[src/rtl/seq_multiplier.sv]
// seq_multiplier: iterative radix-2 shift-add multiplier for MUL/MULH/MULHSU/MULHU
module seq_multiplier #(
  parameter int XLEN = 32
) (
  input  logic            clk_i,
  input  logic            rst_ni,
  input  logic            start_i,
  input  logic [1:0]      op_i,
  input  logic [XLEN-1:0] a_i,
  input  logic [XLEN-1:0] b_i,
  input  logic            flush_i,
  output logic            busy_o,
  output logic            done_o,
  output logic [XLEN-1:0] result_o
);
  localparam int CW = $clog2(XLEN + 1);
  localparam logic [1:0] OP_MUL = 2'b00;
  localparam logic [1:0] OP_MULH = 2'b01;
  localparam logic [1:0] OP_MULHSU = 2'b10;
  typedef enum logic [1:0] {IDLE, CALC, FIX, DONE} state_t;
  state_t state, state_nxt;
  logic [1:0] op;
  logic [XLEN-1:0] mcand, mplier, result;
  logic [2*XLEN-1:0] acc, acc_fix;
  logic [CW-1:0] cnt;
  logic neg, accept, neg_a, neg_b;
  logic [XLEN-1:0] mag_a, mag_b;
  logic [XLEN:0] sum;
  // operand conditioning, one shift-add step and final sign fix-up
  always_comb begin
    accept = (state == IDLE || state == DONE) && start_i;
    neg_a = (op_i == OP_MULH || op_i == OP_MULHSU) && a_i[XLEN-1];
    neg_b = (op_i == OP_MULH) && b_i[XLEN-1];
    mag_a = neg_a ? -a_i : a_i;
    mag_b = neg_b ? -b_i : b_i;
    sum = {1'b0, acc[2*XLEN-1:XLEN]} + {1'b0, mplier[0] ? mcand : {XLEN{1'b0}}};
    acc_fix = neg ? -acc : acc;
  end
  // state register
  always_ff @(posedge clk_i or negedge rst_ni) begin
    if (!rst_ni) state <= IDLE;
    else state <= state_nxt;
  end
  // next-state logic; flush only matters while an operation is in flight
  always_comb begin
    state_nxt = state;
    unique case (state)
      IDLE: state_nxt = start_i ? CALC : IDLE;
      CALC: state_nxt = flush_i ? IDLE : (cnt == CW'(1) ? FIX : CALC);
      FIX:  state_nxt = flush_i ? IDLE : DONE;
      DONE: state_nxt = start_i ? CALC : IDLE;
    endcase
  end
  // outputs decoded from registered state only
  always_comb begin
    busy_o = state == CALC || state == FIX;
    done_o = state == DONE;
    result_o = result;
  end
  // datapath: latch magnitudes on accept, shift-add in CALC, negate and publish in FIX
  always_ff @(posedge clk_i or negedge rst_ni) begin
    if (!rst_ni) begin
      op <= OP_MUL;
      mcand <= '0;
      mplier <= '0;
      acc <= '0;
      neg <= 1'b0;
      cnt <= '0;
      result <= '0;
    end else if (accept) begin
      op <= op_i;
      mcand <= mag_a;
      mplier <= mag_b;
      neg <= neg_a ^ neg_b;
      acc <= '0;
      cnt <= CW'(XLEN);
    end else if (state == CALC) begin
      acc <= {sum, acc[XLEN-1:1]};
      mplier <= mplier >> 1;
      cnt <= cnt - CW'(1);
    end else if (state == FIX) begin
      acc <= acc_fix;
      if (!flush_i) result <= op == OP_MUL ? acc_fix[XLEN-1:0] : acc_fix[2*XLEN-1:XLEN];
    end
  end
endmodule

[config.mk]
export PLATFORM = ihp-sg13g2
export DESIGN_NAME = seq_multiplier
export DESIGN_NICKNAME = d
export VERILOG_FILES = /design/src/rtl/seq_multiplier.sv
export SDC_FILE = /design/constraint.sdc
export NUM_CORES = 1
export LEC_CHECK = 0
export ABC_CLOCK_PERIOD_IN_PS = 6800
export BUFFER_PORTS_ARGS = -buffer_cell sg13g2_buf_1
export CAP_MARGIN = 15
export CORE_ASPECT_RATIO = 1.25
export CORE_MARGIN = 20
export CORE_UTILIZATION = 50
export DETAILED_ROUTE_END_ITERATION = 8
export GPL_TIMING_DRIVEN = 0
export PLACE_DENSITY = 0.69
export SETUP_SLACK_MARGIN = 0.2
export SYNTH_ARGS = -nofsm -noshare
export SYNTH_HDL_FRONTEND = slang
export SYNTH_SLANG_ARGS = --single-unit
[constraint.sdc]
create_clock -name clk_i -period 6.8 [get_ports clk_i]
set_input_delay 0.68 -clock clk_i [delete_from_list [all_inputs] [get_ports clk_i]]
set_output_delay 0.68 -clock clk_i [all_outputs]
set_load 0.1 [all_outputs]
==> results of run 1 <==
## cell usage in the layout, fill, tap and decap left out, types with 9 or more instances in the layout
cell,Yosys,final
sg13g2_and2_1,29,29
sg13g2_nand4_1,14,14
sg13g2_or2_1,24,24
sg13g2_inv_1,61,72
sg13g2_mux2_1,52,52
sg13g2_and3_1,9,9
sg13g2_buf_16,0,16
sg13g2_a221oi_1,17,17
sg13g2_nor2b_1,24,24
sg13g2_xnor2_1,122,122
sg13g2_a22oi_1,67,67
sg13g2_buf_1,196,437
sg13g2_buf_4,10,10
sg13g2_nand3_1,32,32
sg13g2_dfrbpq_1,171,171
sg13g2_nor2_1,145,145
sg13g2_nand3b_1,13,13
sg13g2_nand2b_1,26,26
sg13g2_buf_2,18,18
sg13g2_o21ai_1,273,273
sg13g2_a21oi_1,107,107
sg13g2_a21o_1,20,20
sg13g2_nor4_1,16,16
sg13g2_buf_8,1,34
sg13g2_xor2_1,61,61
sg13g2_nand2_1,248,248
sg13g2_nor3_1,38,38
## sequential cells by signal (all words and copies together) (netlist names)
signal    count
cnt           6
mplier       32
mcand        32
result_o     32
acc          64
op            2
neg           1
state         2
## Yosys cell counts (18+ instances only)
cell type and count:
sg13g2_a21o_1 20, sg13g2_a21oi_1 107, sg13g2_a22oi_1 67, sg13g2_and2_1 29, sg13g2_buf_1 196, sg13g2_buf_2 18, sg13g2_dfrbpq_1 171, sg13g2_inv_1 61
sg13g2_mux2_1 52, sg13g2_nand2_1 248, sg13g2_nand2b_1 26, sg13g2_nand3_1 32, sg13g2_nor2_1 145, sg13g2_nor2b_1 24, sg13g2_nor3_1 38, sg13g2_o21ai_1 273
sg13g2_or2_1 24, sg13g2_xnor2_1 122, sg13g2_xor2_1 61
## layout make-up
| class | instances | area [sq um] |
|---|---|---|
| buffer | 225 | 1750 |
| sequential | 171 | 8380 |
| fill | 2705 | 20000 |
| clock inverter | 11 | 59.9 |
| multi-input combinational | 1375 | 13900 |
| timing repair buffer | 241 | 1750 |
| inverter | 61 | 332 |
| clock buffer | 49 | 1500 |
## worst reg2reg max path, stage by stage (launching register included)
cell and delay, ns:
sg13g2_dfrbpq_1 0.19, sg13g2_buf_2 0.10, sg13g2_buf_4 0.11, sg13g2_buf_1 0.17, sg13g2_buf_2 0.14, sg13g2_buf_1 0.19, sg13g2_buf_2 0.16, sg13g2_buf_1 0.21
sg13g2_buf_2 0.18, sg13g2_buf_1 0.23, sg13g2_buf_1 0.18, sg13g2_buf_1 0.18, sg13g2_buf_1 0.14, sg13g2_buf_1 0.21, sg13g2_buf_1 0.21, sg13g2_buf_1 0.24
sg13g2_buf_1 0.19, sg13g2_buf_1 0.26, sg13g2_buf_1 0.16, sg13g2_buf_1 0.24, sg13g2_nand2_1 0.17, sg13g2_xnor2_1 0.14, sg13g2_a22oi_1 0.09, sg13g2_o21ai_1 0.05
## how the worst max path moves through the flow
| stage | from | end | slack (ns) | cells past startpoint |
|---|---|---|---|---|
| 4_1_cts | mplier[0] | acc[45] | 2.51 | 23 |
| 6_report | mplier[0] | acc[45] | 2.53 | 23 |
| 5_1_grt | mplier[0] | acc[45] | 2.25 | 23 |
| 2_1_floorplan | a_i[1] | mcand[31] | 3.87 | 19 |
| 3_3_place_gp | rst_ni | acc[2] | 1.67 | 1 |
| 3_5_place_dp | mplier[0] | acc[45] | 2.53 | 23 |
## per-stage QoR
stage	setup WS, ns	power, W
floorplan	3.87	0.00372
global placement	1.67	0.00429
CTS	2.51	0.00551
finish	2.53	0.00554
detailed placement	2.53	0.00445
global route	2.25	0.00584
## report_power, final
| part | internal, W | total [W] | switching [W] |
|---|---|---|---|
| registers | 0.00190 | 0.00199 | 0.0000955 |
| clock network | 0.000703 | 0.00106 | 0.000355 |
| logic | 0.000868 | 0.00249 | 0.00162 |
## logic make-up after synthesis
family | count (synthesis) | share of synthesized area
AND/OR/NAND/NOR | 656 | 0.231
AO/OA/AOI/OAI | 484 | 0.192
buffers and inverters | 286 | 0.0856
XOR/XNOR | 183 | 0.109
flip-flops | 171 | 0.344
multiplexers | 52 | 0.0387
## metal layers
| layer | track usage | vias up | wire, um | part of all wire |
|---|---|---|---|---|
| Metal3 | 0.186 | 750 | 27100 | 0.43 |
| Metal4 | 0.0155 | 6 | 6810 | 0.11 |
| Metal1 | - | 6880 | - | - |
| Metal5 | 0 | - | 66 | 0.0010 |
| Metal2 | 0.302 | 6428 | 29600 | 0.47 |
==> flow_results.org, run 1 <==
** Timing
- In the finished design, the share of the clock period the worst path needs comes to 0.628.
- The worst path needs 4.27 ns of the cycle, external delays included.
- Fin Clk Skew :: 0.00933 ns
- The final hold violation count was 0.
- Worst-margin pin slew :: 0.426 ns
- The number of max-fanout violations in the final report was 1.
- Total count of max-transition violations in the final report :: 0
- Across all hold checks on the routed design, the worst slack comes to 0.277 ns.
- Max-slew headroom :: 0.830
- Timing would allow up to 234 MHz.
- Unrepaired setup endpoints after global routing :: false
- Setup total negative slack :: 0 ns
- Setup violations remaining at the end of the flow were counted as 0.

** Yosys
- Cell count after synthesis :: 1832
- In this run, synthesis produced a sequential element count of 171.
- Avg Inst Size Synth :: 13.3 sq um
- The synthesized netlist contains 34 unique library cells.
- Ys Warns :: 1
- Seq/Total Area, Yosys :: 0.344
- Synthesis produced a netlist with a net count of 1902.
- The share of synthesized area in the top cell type comes to 0.344.
- After synthesis the cells add up to 24400 sq um.
- By area the synthesized netlist is led by sg13g2_dfrbpq_1 34%, sg13g2_o21ai_1 10%, sg13g2_nand2_1 7.4%.
- Flip-flop cell with the highest count after synthesis :: sg13g2_dfrbpq_1
- Summed over all instances, the cell type with the most area after synthesis is sg13g2_dfrbpq_1.

** Floorplanning
- Die ar. :: 68100 sq um
- The die is 237 um wide.
- Core Region :: 47700 sq um
- For this configuration, the core starts out at a cell density of 0.511.
- Vertical extent of the die :: 287 um
- Tapcells inserted :: 0
- I/O pins :: 104
- The floorplan has 64 rows.

** Clocking
- Master cell of the clock root buffer :: sg13g2_buf_8
- The clock passes through at most 3 buffers.
- TritonCTS created 49 clock buffers.
- Gates resized during post-CTS repair numbered 0.
- The clock tree synthesis step divided the H-tree into 5 levels.
- Insertion delay to the later sink of the worst-skew pair :: 0.38 ns
- Post-CTS timing repair inserted 0 buffers for setup.
- Buffers inserted to repair hold after CTS numbered 0.
- Clock-pin slew reported for the worst setup and hold paths after clock tree synthesis :: 0.03 ns
- The clock net in this run drives a total of 171 sinks.
- TritonCTS built the clock tree.

** Critical path
- Reg-to-reg critical path endpoint :: acc[45]
- Grouping stages by cell kind, the critical path spends the most delay in buffers and inverters.
- Kind of end point of the critical path :: flop
- The worst setup path is of the reg -> reg kind.
- Along the worst path, the maximum fanout reaches 8.
- Worst Path Buf+Inv :: 19
- By instance count, the cell type seen most on the critical path is sg13g2_buf_1.
- Slowest stage cell on the critical path :: sg13g2_buf_1
- The worst setup path is launched from a flop.
- In this design, the stage delay of the slowest critical-path cell is 0.26 ns.
- Startpoint of the worst register-to-register path :: mplier[0]
- Worst reg2reg setup slack :: 2.53 ns
- Data arrival, critical path :: 4.53 ns
- Ordered list of cells on the worst path :: buf_2, buf_4, buf_1, buf_2, buf_1, buf_2, buf_1, buf_2, buf_1, buf_1, buf_1, buf_1, buf_1, buf_1, buf_1, buf_1, buf_1, buf_1, buf_1, nand2_1, xnor2_1, a22oi_1, o21ai_1
- Worst r2r path cells :: 23
- At the worst endpoint, the required time is 7.06 ns.

** Placed design
- Area after detailed placement :: 26100 sq um
- Port buffering added 96 buffers.
- After detailed placement, the design holds a cell count of 2073.
- Post-DP HPWL :: 51700 um
- The congestion estimate from routability-driven global placement came to 0.522.

** Route
- Routed len/inst :: 29.8 um
- For this block, the initial DRC count from the detailed router was 1016.
- Vias/cell :: 6.59
- Total routed wirelength :: 63500 um
- After detailed routing, the number of remaining DRC violations is 0.
- Router iterations before antenna repair :: 5
- Once detail routing completed, the nets flagged for antenna violations numbered 0.
- Via count :: 14100

** Final layout
- 0 antenna diodes ended up in the layout.
- Layout Utilization :: 0.580
- Non-filler cells, final :: 2133
- Of the cells placed in the final design, the portion with a size suffix greater than 1 is 0.0469.
- Post-route cell area :: 27700 sq um
- Relative to the synthesized area, the layout overhead comes to 13.6%.
- Final net count :: 2194

** Global route
- Global-route wire length before repair :: 95300 um
- Summed over all layers, the global routing overflow is 0.
- GRT Resource Usage Total :: 0.123
- The number of global-route vias before repair was 13700.
- Maximum number of pins on one net before global-route repair :: 17
- Initial antenna violation count :: 0

** Min path
- Startpoint of the worst hold path :: result_o[2]
- The path class of the tightest hold or removal check is reg -> reg.
- Along the worst hold path, the cell count comes to 2.
- Worst Hold End :: result_o[2]

** Job
- Count of max-cap constraint violations :: 0

** Power
- For this design the static power due to leakage is 1390 nW.
- Power per cell area :: 200 nW/um^2
- Largest vdd supply drop :: 4.63 mV

** Outcome
- Violated checks :: max-fanout violations
- Run status :: complete, but fails checks
Power figures use the tool's default switching activity.
==> inputs of run 2 (changes only) <==
Settings changed: ABC_CLOCK_PERIOD_IN_PS 6800 to 3750, PLACE_DENSITY 0.69 to 0.71.
Clock period 6.8 ns to 3.75 ns, I/O delays scaled along.
==> run 2 against run 1 <==
  * The flow still finishes with violations (max-fanout violations)
  * Clock skew about the same
  * Fmax up 25%
  * Clock power up 81%
  * Sequential power up 82%
  * Routed wire length up 0.19%
  * Core utilization up 0.084 points
  * Register-to-register slack worse by 2.2 ns
  * Largest cell class unchanged
==> flow_results.org, run 2 (same netlist as run 1, synthesis figures left out) <==
** Outcome
- Run status :: complete, but fails checks
- Violated checks :: max-fanout violations

** Timing
- Setup total negative slack :: 0 ns (unchanged)
- Minimum clock period :: 3.41 ns (-0.857 ns)
- Final clock period utilization by the worst path :: 0.911 (+0.282)
- Fin Clk Skew :: 0.00930 ns (-0.0000251 ns)
- The remaining max-slew budget at the tightest pin came to 0.831 (about the same).
- The slew at the pin closest to its max-slew limit was 0.424 ns (-0.00174 ns).
- Setup repair after global routing left no endpoint under its margin.
- Number of max-fanout violations in the final report :: 1 (unchanged)
- Hold WS :: 0.178 ns (-0.0988 ns)
- The final hold violation count came to 0 (unchanged).
- The total count of max-transition violations in the final report was 0 (unchanged).
- The setup-violating endpoint count in the final report was 0 (unchanged).
- Maximum clock frequency :: 293 MHz (+25%)

** Critical path
- Top cell family by delay on the critical path :: buffers and inverters
- Data required time of the worst path :: 4.00 ns (-3.06 ns)
- The critical path goes through buf_2, buf_4, buf_2, buf_2, buf_2, buf_2, buf_2, buf_2, buf_4, buf_1, buf_2, buf_1, buf_2, buf_2, buf_2, buf_2, buf_4, buf_1, buf_2, nand2_1, xnor2_1, a22oi_1, o21ai_1.
- Worst Path Buf+Inv :: 19 (unchanged)
- The worst setup path is launched from a flop.
- STA classifies the critical path endpoint as a flop.
- Classification of the worst setup path :: reg -> reg
- For this design, the slowest cell found on the critical path is sg13g2_dfrbpq_1.
- The highest cell delay on the worst timing path is 0.18 ns (-0.08 ns).
- Library cell appearing most often on the critical path :: sg13g2_buf_2
- The data arrival time at the worst-slack endpoint is 3.67 ns (-0.86 ns).
- The highest net fanout along the worst path is 8 (unchanged).

** Route
- Routed len/inst :: 29.8 um (+0.15%)
- The aggregate routed wire length came to 63600 um (+0.19%).
- Routed length on Metal2 :: 29600 um (about the same)
- The number of nets still failing antenna checks after routing came to 0 (unchanged).
- The number of vias per cell is 6.66 (+0.96%).
- The count of unresolved DRC violations after routing came to 0 (unchanged).
- Via count :: 14200 (+1.0%)
- Top routing layer in use :: Metal5
- Metal3 wire length :: 27200 um (+0.35%)
- The Metal4 wirelength from detailed routing came to 6830 um (+0.19%).
- The detailed-router iteration count before antenna repair is 5 (unchanged).
- The violation count after the first detailed-route iteration was 1158 (+14%).

** Floorplanning
- The area enclosed by the die boundary is 68100 sq um (unchanged).
- Die X-Extent :: 237 um (unchanged)
- The chip height came to 287 um (unchanged).
- The starting density of the core is 0.511 (unchanged).
- The number of tap cells inserted was 0 (unchanged).
- The placement row count was 64 (unchanged).
- The floorplan core area is 47700 sq um (unchanged).
- The number of top-level pins is 104 (unchanged).

** Final layout
- The library cell used most frequently in the layout, excluding fill and tap cells, is sg13g2_buf_1.
- The net count reported at finish is 2195 (+0.046%).
- Register name with the most flops :: acc
- The number of diodes is 0 (unchanged).
- The layout filler cell count was 2714 (+0.33%).
- The flip-flop count of the largest register, all copies and words added came to 64 (unchanged).
- Leaving out fill and tap cells, the most frequent cells in the layout are 426 x sg13g2_buf_1, 273 x sg13g2_o21ai_1, 248 x sg13g2_nand2_1, 171 x sg13g2_dfrbpq_1, 145 x sg13g2_nor2_1.
- Share of final-layout standard cells stronger than drive strength 1 :: 0.0525 (+0.00560)
- Growth of design area from synthesis to finish :: 13.8%
- Non-filler cells, final :: 2134 (+0.047%)

** Clocking
- Total number of clock tree sinks :: 171 (unchanged)
- TritonCTS built the clock tree.
- The TritonCTS buffer count came to 49 (unchanged).
- Buffers from clock root to sink, at most :: 3 (unchanged)
- Master cell of the clock root buffer :: sg13g2_buf_8
- The post-cts hold buffer count is 0 (unchanged).
- Insertion delay to the later sink of the worst-skew pair :: 0.38 ns (about the same)
- Clock-pin slew reported for the worst setup and hold paths after clock tree synthesis :: 0.03 ns (about the same)
- The count of H-tree levels built during CTS is 5 (unchanged).

** Power
- Net Sw Frac :: 0.374 (about the same)
- The peak supply drop is 6.41 mV (+38%).
- Internal :: 0.00631 W (+82%)
- The power per cell area is 364 nW/um^2 (+82%).
- The switching power is 0.00377 W (+82%).
- The leakage power is 1380 nW (-0.27%).
- The sequential cell fraction of total power was 0.359 (about the same).
- The clock power share was 0.191 (about the same).
- Gate power share :: 0.450 (about the same)

** Placed design
- The post-DP HPWL is 51600 um (about the same).
- The weighted congestion reported at the end of routability-driven placement came to 0.533 (+2.1%).
- The cell count after placement was 2072 (-0.048%).
- Count of buffers inserted at the top-level ports :: 96 (unchanged)

** Global route
- Global-route wire length before repair :: 94800 um (-0.47%)
- GRT Resource Usage Total :: 0.122 (-0.000525)
- The overflow left after global routing came to 0 (unchanged).
- The pin count of the biggest net entering global routing came to 17 (unchanged).
- The number of global-route vias before repair came to 13500 (-0.89%).
- Initial antenna violation count :: 0 (unchanged)

** Job
- The total of max-cap violations came to 0 (unchanged).

** Min path
- Kind of path behind the tightest hold check :: in -> reg
-- run 2: cell types whose count changed in the layout (fill, tap and decap cells not counted) --
cell / change
sg13g2_buf_1: -11
sg13g2_buf_2: +10
sg13g2_buf_4: +2
-- run 2: final cells by class --
| cell class | instances | area, sq um | area share |
|---|---|---|---|
| clock inverters | 11 | 59.9 | 0.00216 |
| clock buffers | 49 | 1500 | 0.0542 |
| flip-flops and latches | 171 | 8380 | 0.302 |
| multi-input cells | 1375 | 13900 | 0.502 |
| inverters | 61 | 332 | 0.0120 |
| plain buffers | 225 | 1760 | 0.0634 |
| repair buffers | 242 | 1790 | 0.0644 |
-- run 2: metal layers --
layer   vias up  track usage
Metal1     6887            -
Metal2     6527        0.298
Metal3      781        0.186
Metal4       11       0.0179
Metal5        -            0
-- run 2: worst paths after layout --
path / slack, ns / start / endpoint / depth (start not counted)
max: 0.34 / mplier[0] / acc[45] / 23
min: 0.18 / flush_i / state[1] / 2
max reg2reg: 0.34 / mplier[0] / acc[45] / 23
min reg2reg: 0.28 / result_o[17] / result_o[17] / 2
max in group asynchronous: 2.37 / rst_ni / mcand[30] / 5
min in group asynchronous: 0.53 / rst_ni / cnt[5] / 2
-- run 2: power groups by stage --
stage	logic [W]	registers, W	clock network, W
6_report	0.00454	0.00362	0.00192
5_1_grt	0.00493	0.00366	0.00200
4_1_cts	0.00446	0.00362	0.00192
3_5_place_dp	0.00442	0.00364	0
3_3_place_gp	0.00411	0.00366	0
2_1_floorplan	0.00287	0.00388	0
-- run 2: per-stage QoR --
stage | cell area, sq um | utilization | total power [W] | setup slack (ns)
floorplan | 24400 | - | 0.00675 | 1.13
global placement | 25100 | 0.525 | 0.00777 | -1.06
detailed placement | 26100 | 0.547 | 0.00806 | -0.521
CTS | 27700 | 0.580 | 0.0100 | 0.232
global route | 27700 | 0.581 | 0.0106 | 0.209
finish | 27700 | 0.581 | 0.0101 | 0.335
-- run 2: what timing repair did --
item | CTS | global route
cloned | 0 | 0
setup buffers | 0 | 2
pin swaps | 0 | 1
setup endpoints to repair | 16 | 9
gates resized for setup | 10 | 3
==> inputs of run 3 (changes only) <==
Settings changed: GPL_TIMING_DRIVEN 0 to 1, REMOVE_ABC_BUFFERS from default to 1.
==> run 3 against run 2 <==
  * Fmax grew 7.0%
  * Highest routed layer unchanged
  * Clock skew about the same
  * The run still ends with max-fanout violations unresolved
  * Non-clock buffer count decreased by 186
  * Critical path type unchanged
  * Core utilization fell by 3.1 points
==> flow_results.org, run 3 (same netlist as run 1, synthesis figures left out) <==
** Final layout
- The top cell types in the final layout, fill and taps aside, are 280 x sg13g2_buf_1, 273 x sg13g2_o21ai_1, 248 x sg13g2_nand2_1, 171 x sg13g2_dfrbpq_1, 145 x sg13g2_nor2_1.
- Leaving out fill and tap cells, the most frequent cell in the layout is sg13g2_buf_1.
- The number of diodes is 0 (unchanged).
- Final net count :: 2009 (-8.5%)
- Growth of design area from synthesis to finish :: 7.59%
- Ranked by flip-flop count, first place goes to acc.
- The layout filler cell count is 2712 (-0.074%).
- The share of post-route cells with drive strength above 1 is 0.0370 (-0.0155).
- The flip-flop count of the largest register, all copies and words added came to 64 (unchanged).

** Route
- Antenna Nets Post-Route :: 0 (unchanged)
- The wire length on Metal3 was 21800 um (-20%).
- The routed length on Metal2 is 24700 um (-16%).
- DRC violations left :: 0 (unchanged)
- The final routed wire length divided by cell count was 25.4 um (-15%).
- Top routing layer in use :: Metal5
- Router iterations before antenna repair :: 5 (unchanged)
- The violation count after the first detailed-route iteration came to 791 (-32%).
- Total routed wirelength :: 49400 um (-22%)
- The number of vias per cell was 6.46 (-2.9%).
- Metal4 wire length :: 2880 um (-58%)
- The total via count in the routed design is 12600 (-11%).

** Clocking
- The number of sinks handled by clock tree synthesis was 171 (unchanged).
- The TritonCTS buffer count is 49 (unchanged).
- Master cell of the clock root buffer :: sg13g2_buf_8
- TritonCTS built the clock tree.
- The setup fix buffers added after clock tree synthesis came to 0 (unchanged).
- Insertion delay to the later sink of the worst-skew pair :: 0.38 ns (about the same)
- The post-CTS resize count came to 0 (-10).
- Buffers from clock root to sink, at most :: 3 (unchanged)
- CTS H-Tree Depth :: 5 (unchanged)
- The clock-pin slew on the worst setup and hold paths is 0.03 ns (about the same).
- The post-cts hold buffer count was 0 (unchanged).

** Critical path
- In this run the critical register-to-register path is captured at acc[61].
- The data arrival time at the worst-slack endpoint came to 3.43 ns (-0.24 ns).
- The setup path with the least slack is of type reg -> reg.
- Worst reg2reg setup slack :: 0.56 ns (+0.22 ns)
- Worst r2r path cells :: 17 (-26%)
- Type of element launching the critical path :: flop
- Data required time of the worst path :: 3.99 ns (about the same)
- The startpoint identified for the worst register-to-register timing path is mplier[0].
- The highest net fanout along the worst path was 7 (-1).
- The worst setup path is captured at a flop.

** Timing
- Number of max-fanout violations in the final report :: 1 (unchanged)
- Unrepaired setup endpoints after global routing :: false
- The final cycle utilization of the critical path is 0.851 (-0.0598).
- The highest attainable clock frequency came to 313 MHz (+7.0%).
- Fin Clk Skew :: 0.00942 ns (+0.000117 ns)
- Minimum clock period :: 3.19 ns (-0.224 ns)
- The slew at the pin closest to its max-slew limit was 0.458 ns (+0.0342 ns).
- Max-slew headroom :: 0.817 (-0.0137)
- Count of endpoints failing setup in the final report :: 0 (unchanged)
- Count of endpoints failing hold in the final timing report :: 0 (unchanged)
- Setup total negative slack :: 0 ns (unchanged)
- Total count of max-transition violations in the final report :: 0 (unchanged)

** Global route
- The global routing usage summed across all routing layers was 0.0957 (-0.0266).
- The pin count of the biggest net entering global routing was 17 (unchanged).
- The overflow left after global routing came to 0 (unchanged).
- Global-route wire length before repair :: 78000 um (-18%)
- The initial antenna violation count is 0 (unchanged).
- The number of global-route vias before repair was 12200 (-9.8%).

** Min path
- For hold timing, the worst endpoint is mplier[31].
- The tightest min-delay check is of the in -> reg type.
- Startpoint of the worst hold path :: b_i[31]
- Instance count along the most critical hold path :: 3 (+1)

** Job
- The total of max-cap violations is 0 (unchanged).

** Power
- The power per cell area came to 360 nW/um^2 (-1.1%).
- The peak supply drop is 12.0 mV (+87%).
- Total Power :: 0.00943 W (-6.5%)
- The leakage power came to 1480 nW (+6.6%).

** Floorplanning
- Tapcells inserted :: 0 (unchanged)
- The chip height was 287 um (unchanged).
- Core Region :: 47700 sq um (unchanged)
- I/O pins :: 104 (unchanged)
- The area enclosed by the die boundary is 68100 sq um (unchanged).
- The placement row count was 64 (unchanged).
- Effective utilization at floorplan :: 0.511 (unchanged)
- Die X-Extent :: 237 um (unchanged)

** Placed design
- Count of buffers inserted at the top-level ports :: 103 (+7.3%)
- Post-DP HPWL :: 39600 um (-23%)
- Routability cong. :: 0.551 (+3.3%)

** Outcome
- The run finished, with violations left.
- The checks that failed: max-fanout violations.
-- run 3: changes by cell type in the layout (fill, tap and decap cells not counted) --
cell / previous run / this run
sg13g2_buf_1: 426 / 280
sg13g2_buf_8: 34 / 33
sg13g2_buf_4: 12 / 0
sg13g2_buf_2: 28 / 1
-- run 3: how the worst max path moves through the flow --
stage / from / endpoint / slack, ns / cells past startpoint
after CTS: mplier[0] / acc[61] / 0.60 / 17
after detailed placement: mplier[0] / acc[61] / 0.61 / 17
after floorplan: state[1] / acc[33] / -1.59 / 7
final: mplier[0] / acc[61] / 0.56 / 17
after global placement: mplier[0] / acc[61] / 0.73 / 17
after global routing: mplier[0] / acc[61] / 0.34 / 17
-- run 3: layout make-up --
cell class | instances | area, sq um | area share
Multi-Input combinational cell | 1375 | 13900 | 0.530
Sequential cell | 171 | 8380 | 0.319
Clock inverter | 11 | 59.9 | 0.00228
Inverter | 61 | 332 | 0.0127
Timing Repair Buffer | 281 | 2040 | 0.0778
Clock buffer | 49 | 1500 | 0.0574
-- run 3: report_power, final --
part	total [W]	internal (W)	switching [W]
clock	0.00189	0.00127	0.000619
combinational	0.00362	0.00136	0.00226
sequential	0.00392	0.00345	0.000468
-- run 3: per-stage QoR --
stage	setup slack [ns]	hold slack, ns	instance area, sq um	std cells	utilization
floorplan	-1.59	0.270	22600	1607	-
global placement	0.726	0.270	24700	1888	0.517
detailed placement	0.607	0.274	24700	1888	0.517
CTS	0.598	0.183	26200	1948	0.550
global route	0.340	0.197	26200	1948	0.550
finish	0.559	0.202	26200	1948	0.550
-- run 3: critical path, cell delays in order (launching register included) --
cell             delay (ns)
sg13g2_dfrbpq_1        0.24
sg13g2_buf_1           0.16
sg13g2_buf_1           0.18
sg13g2_buf_1           0.17
sg13g2_nand2_1         0.12
sg13g2_o21ai_1         0.07
sg13g2_a22oi_1         0.14
sg13g2_or4_1           0.30
sg13g2_a22oi_1         0.15
sg13g2_nor3_2          0.13
sg13g2_a221oi_1        0.30
sg13g2_nor3_1          0.11
sg13g2_a221oi_1        0.34
sg13g2_nor4_1          0.12
sg13g2_nor4_1          0.18
sg13g2_nand4_1         0.14
sg13g2_xnor2_1         0.13
sg13g2_o21ai_1         0.08
-- run 3: layer usage --
metal   up-vias  GRT usage
Metal1     6512          -
Metal2     5661      0.237
Metal3      411      0.151
Metal4        4    0.00407
Metal5        -          0
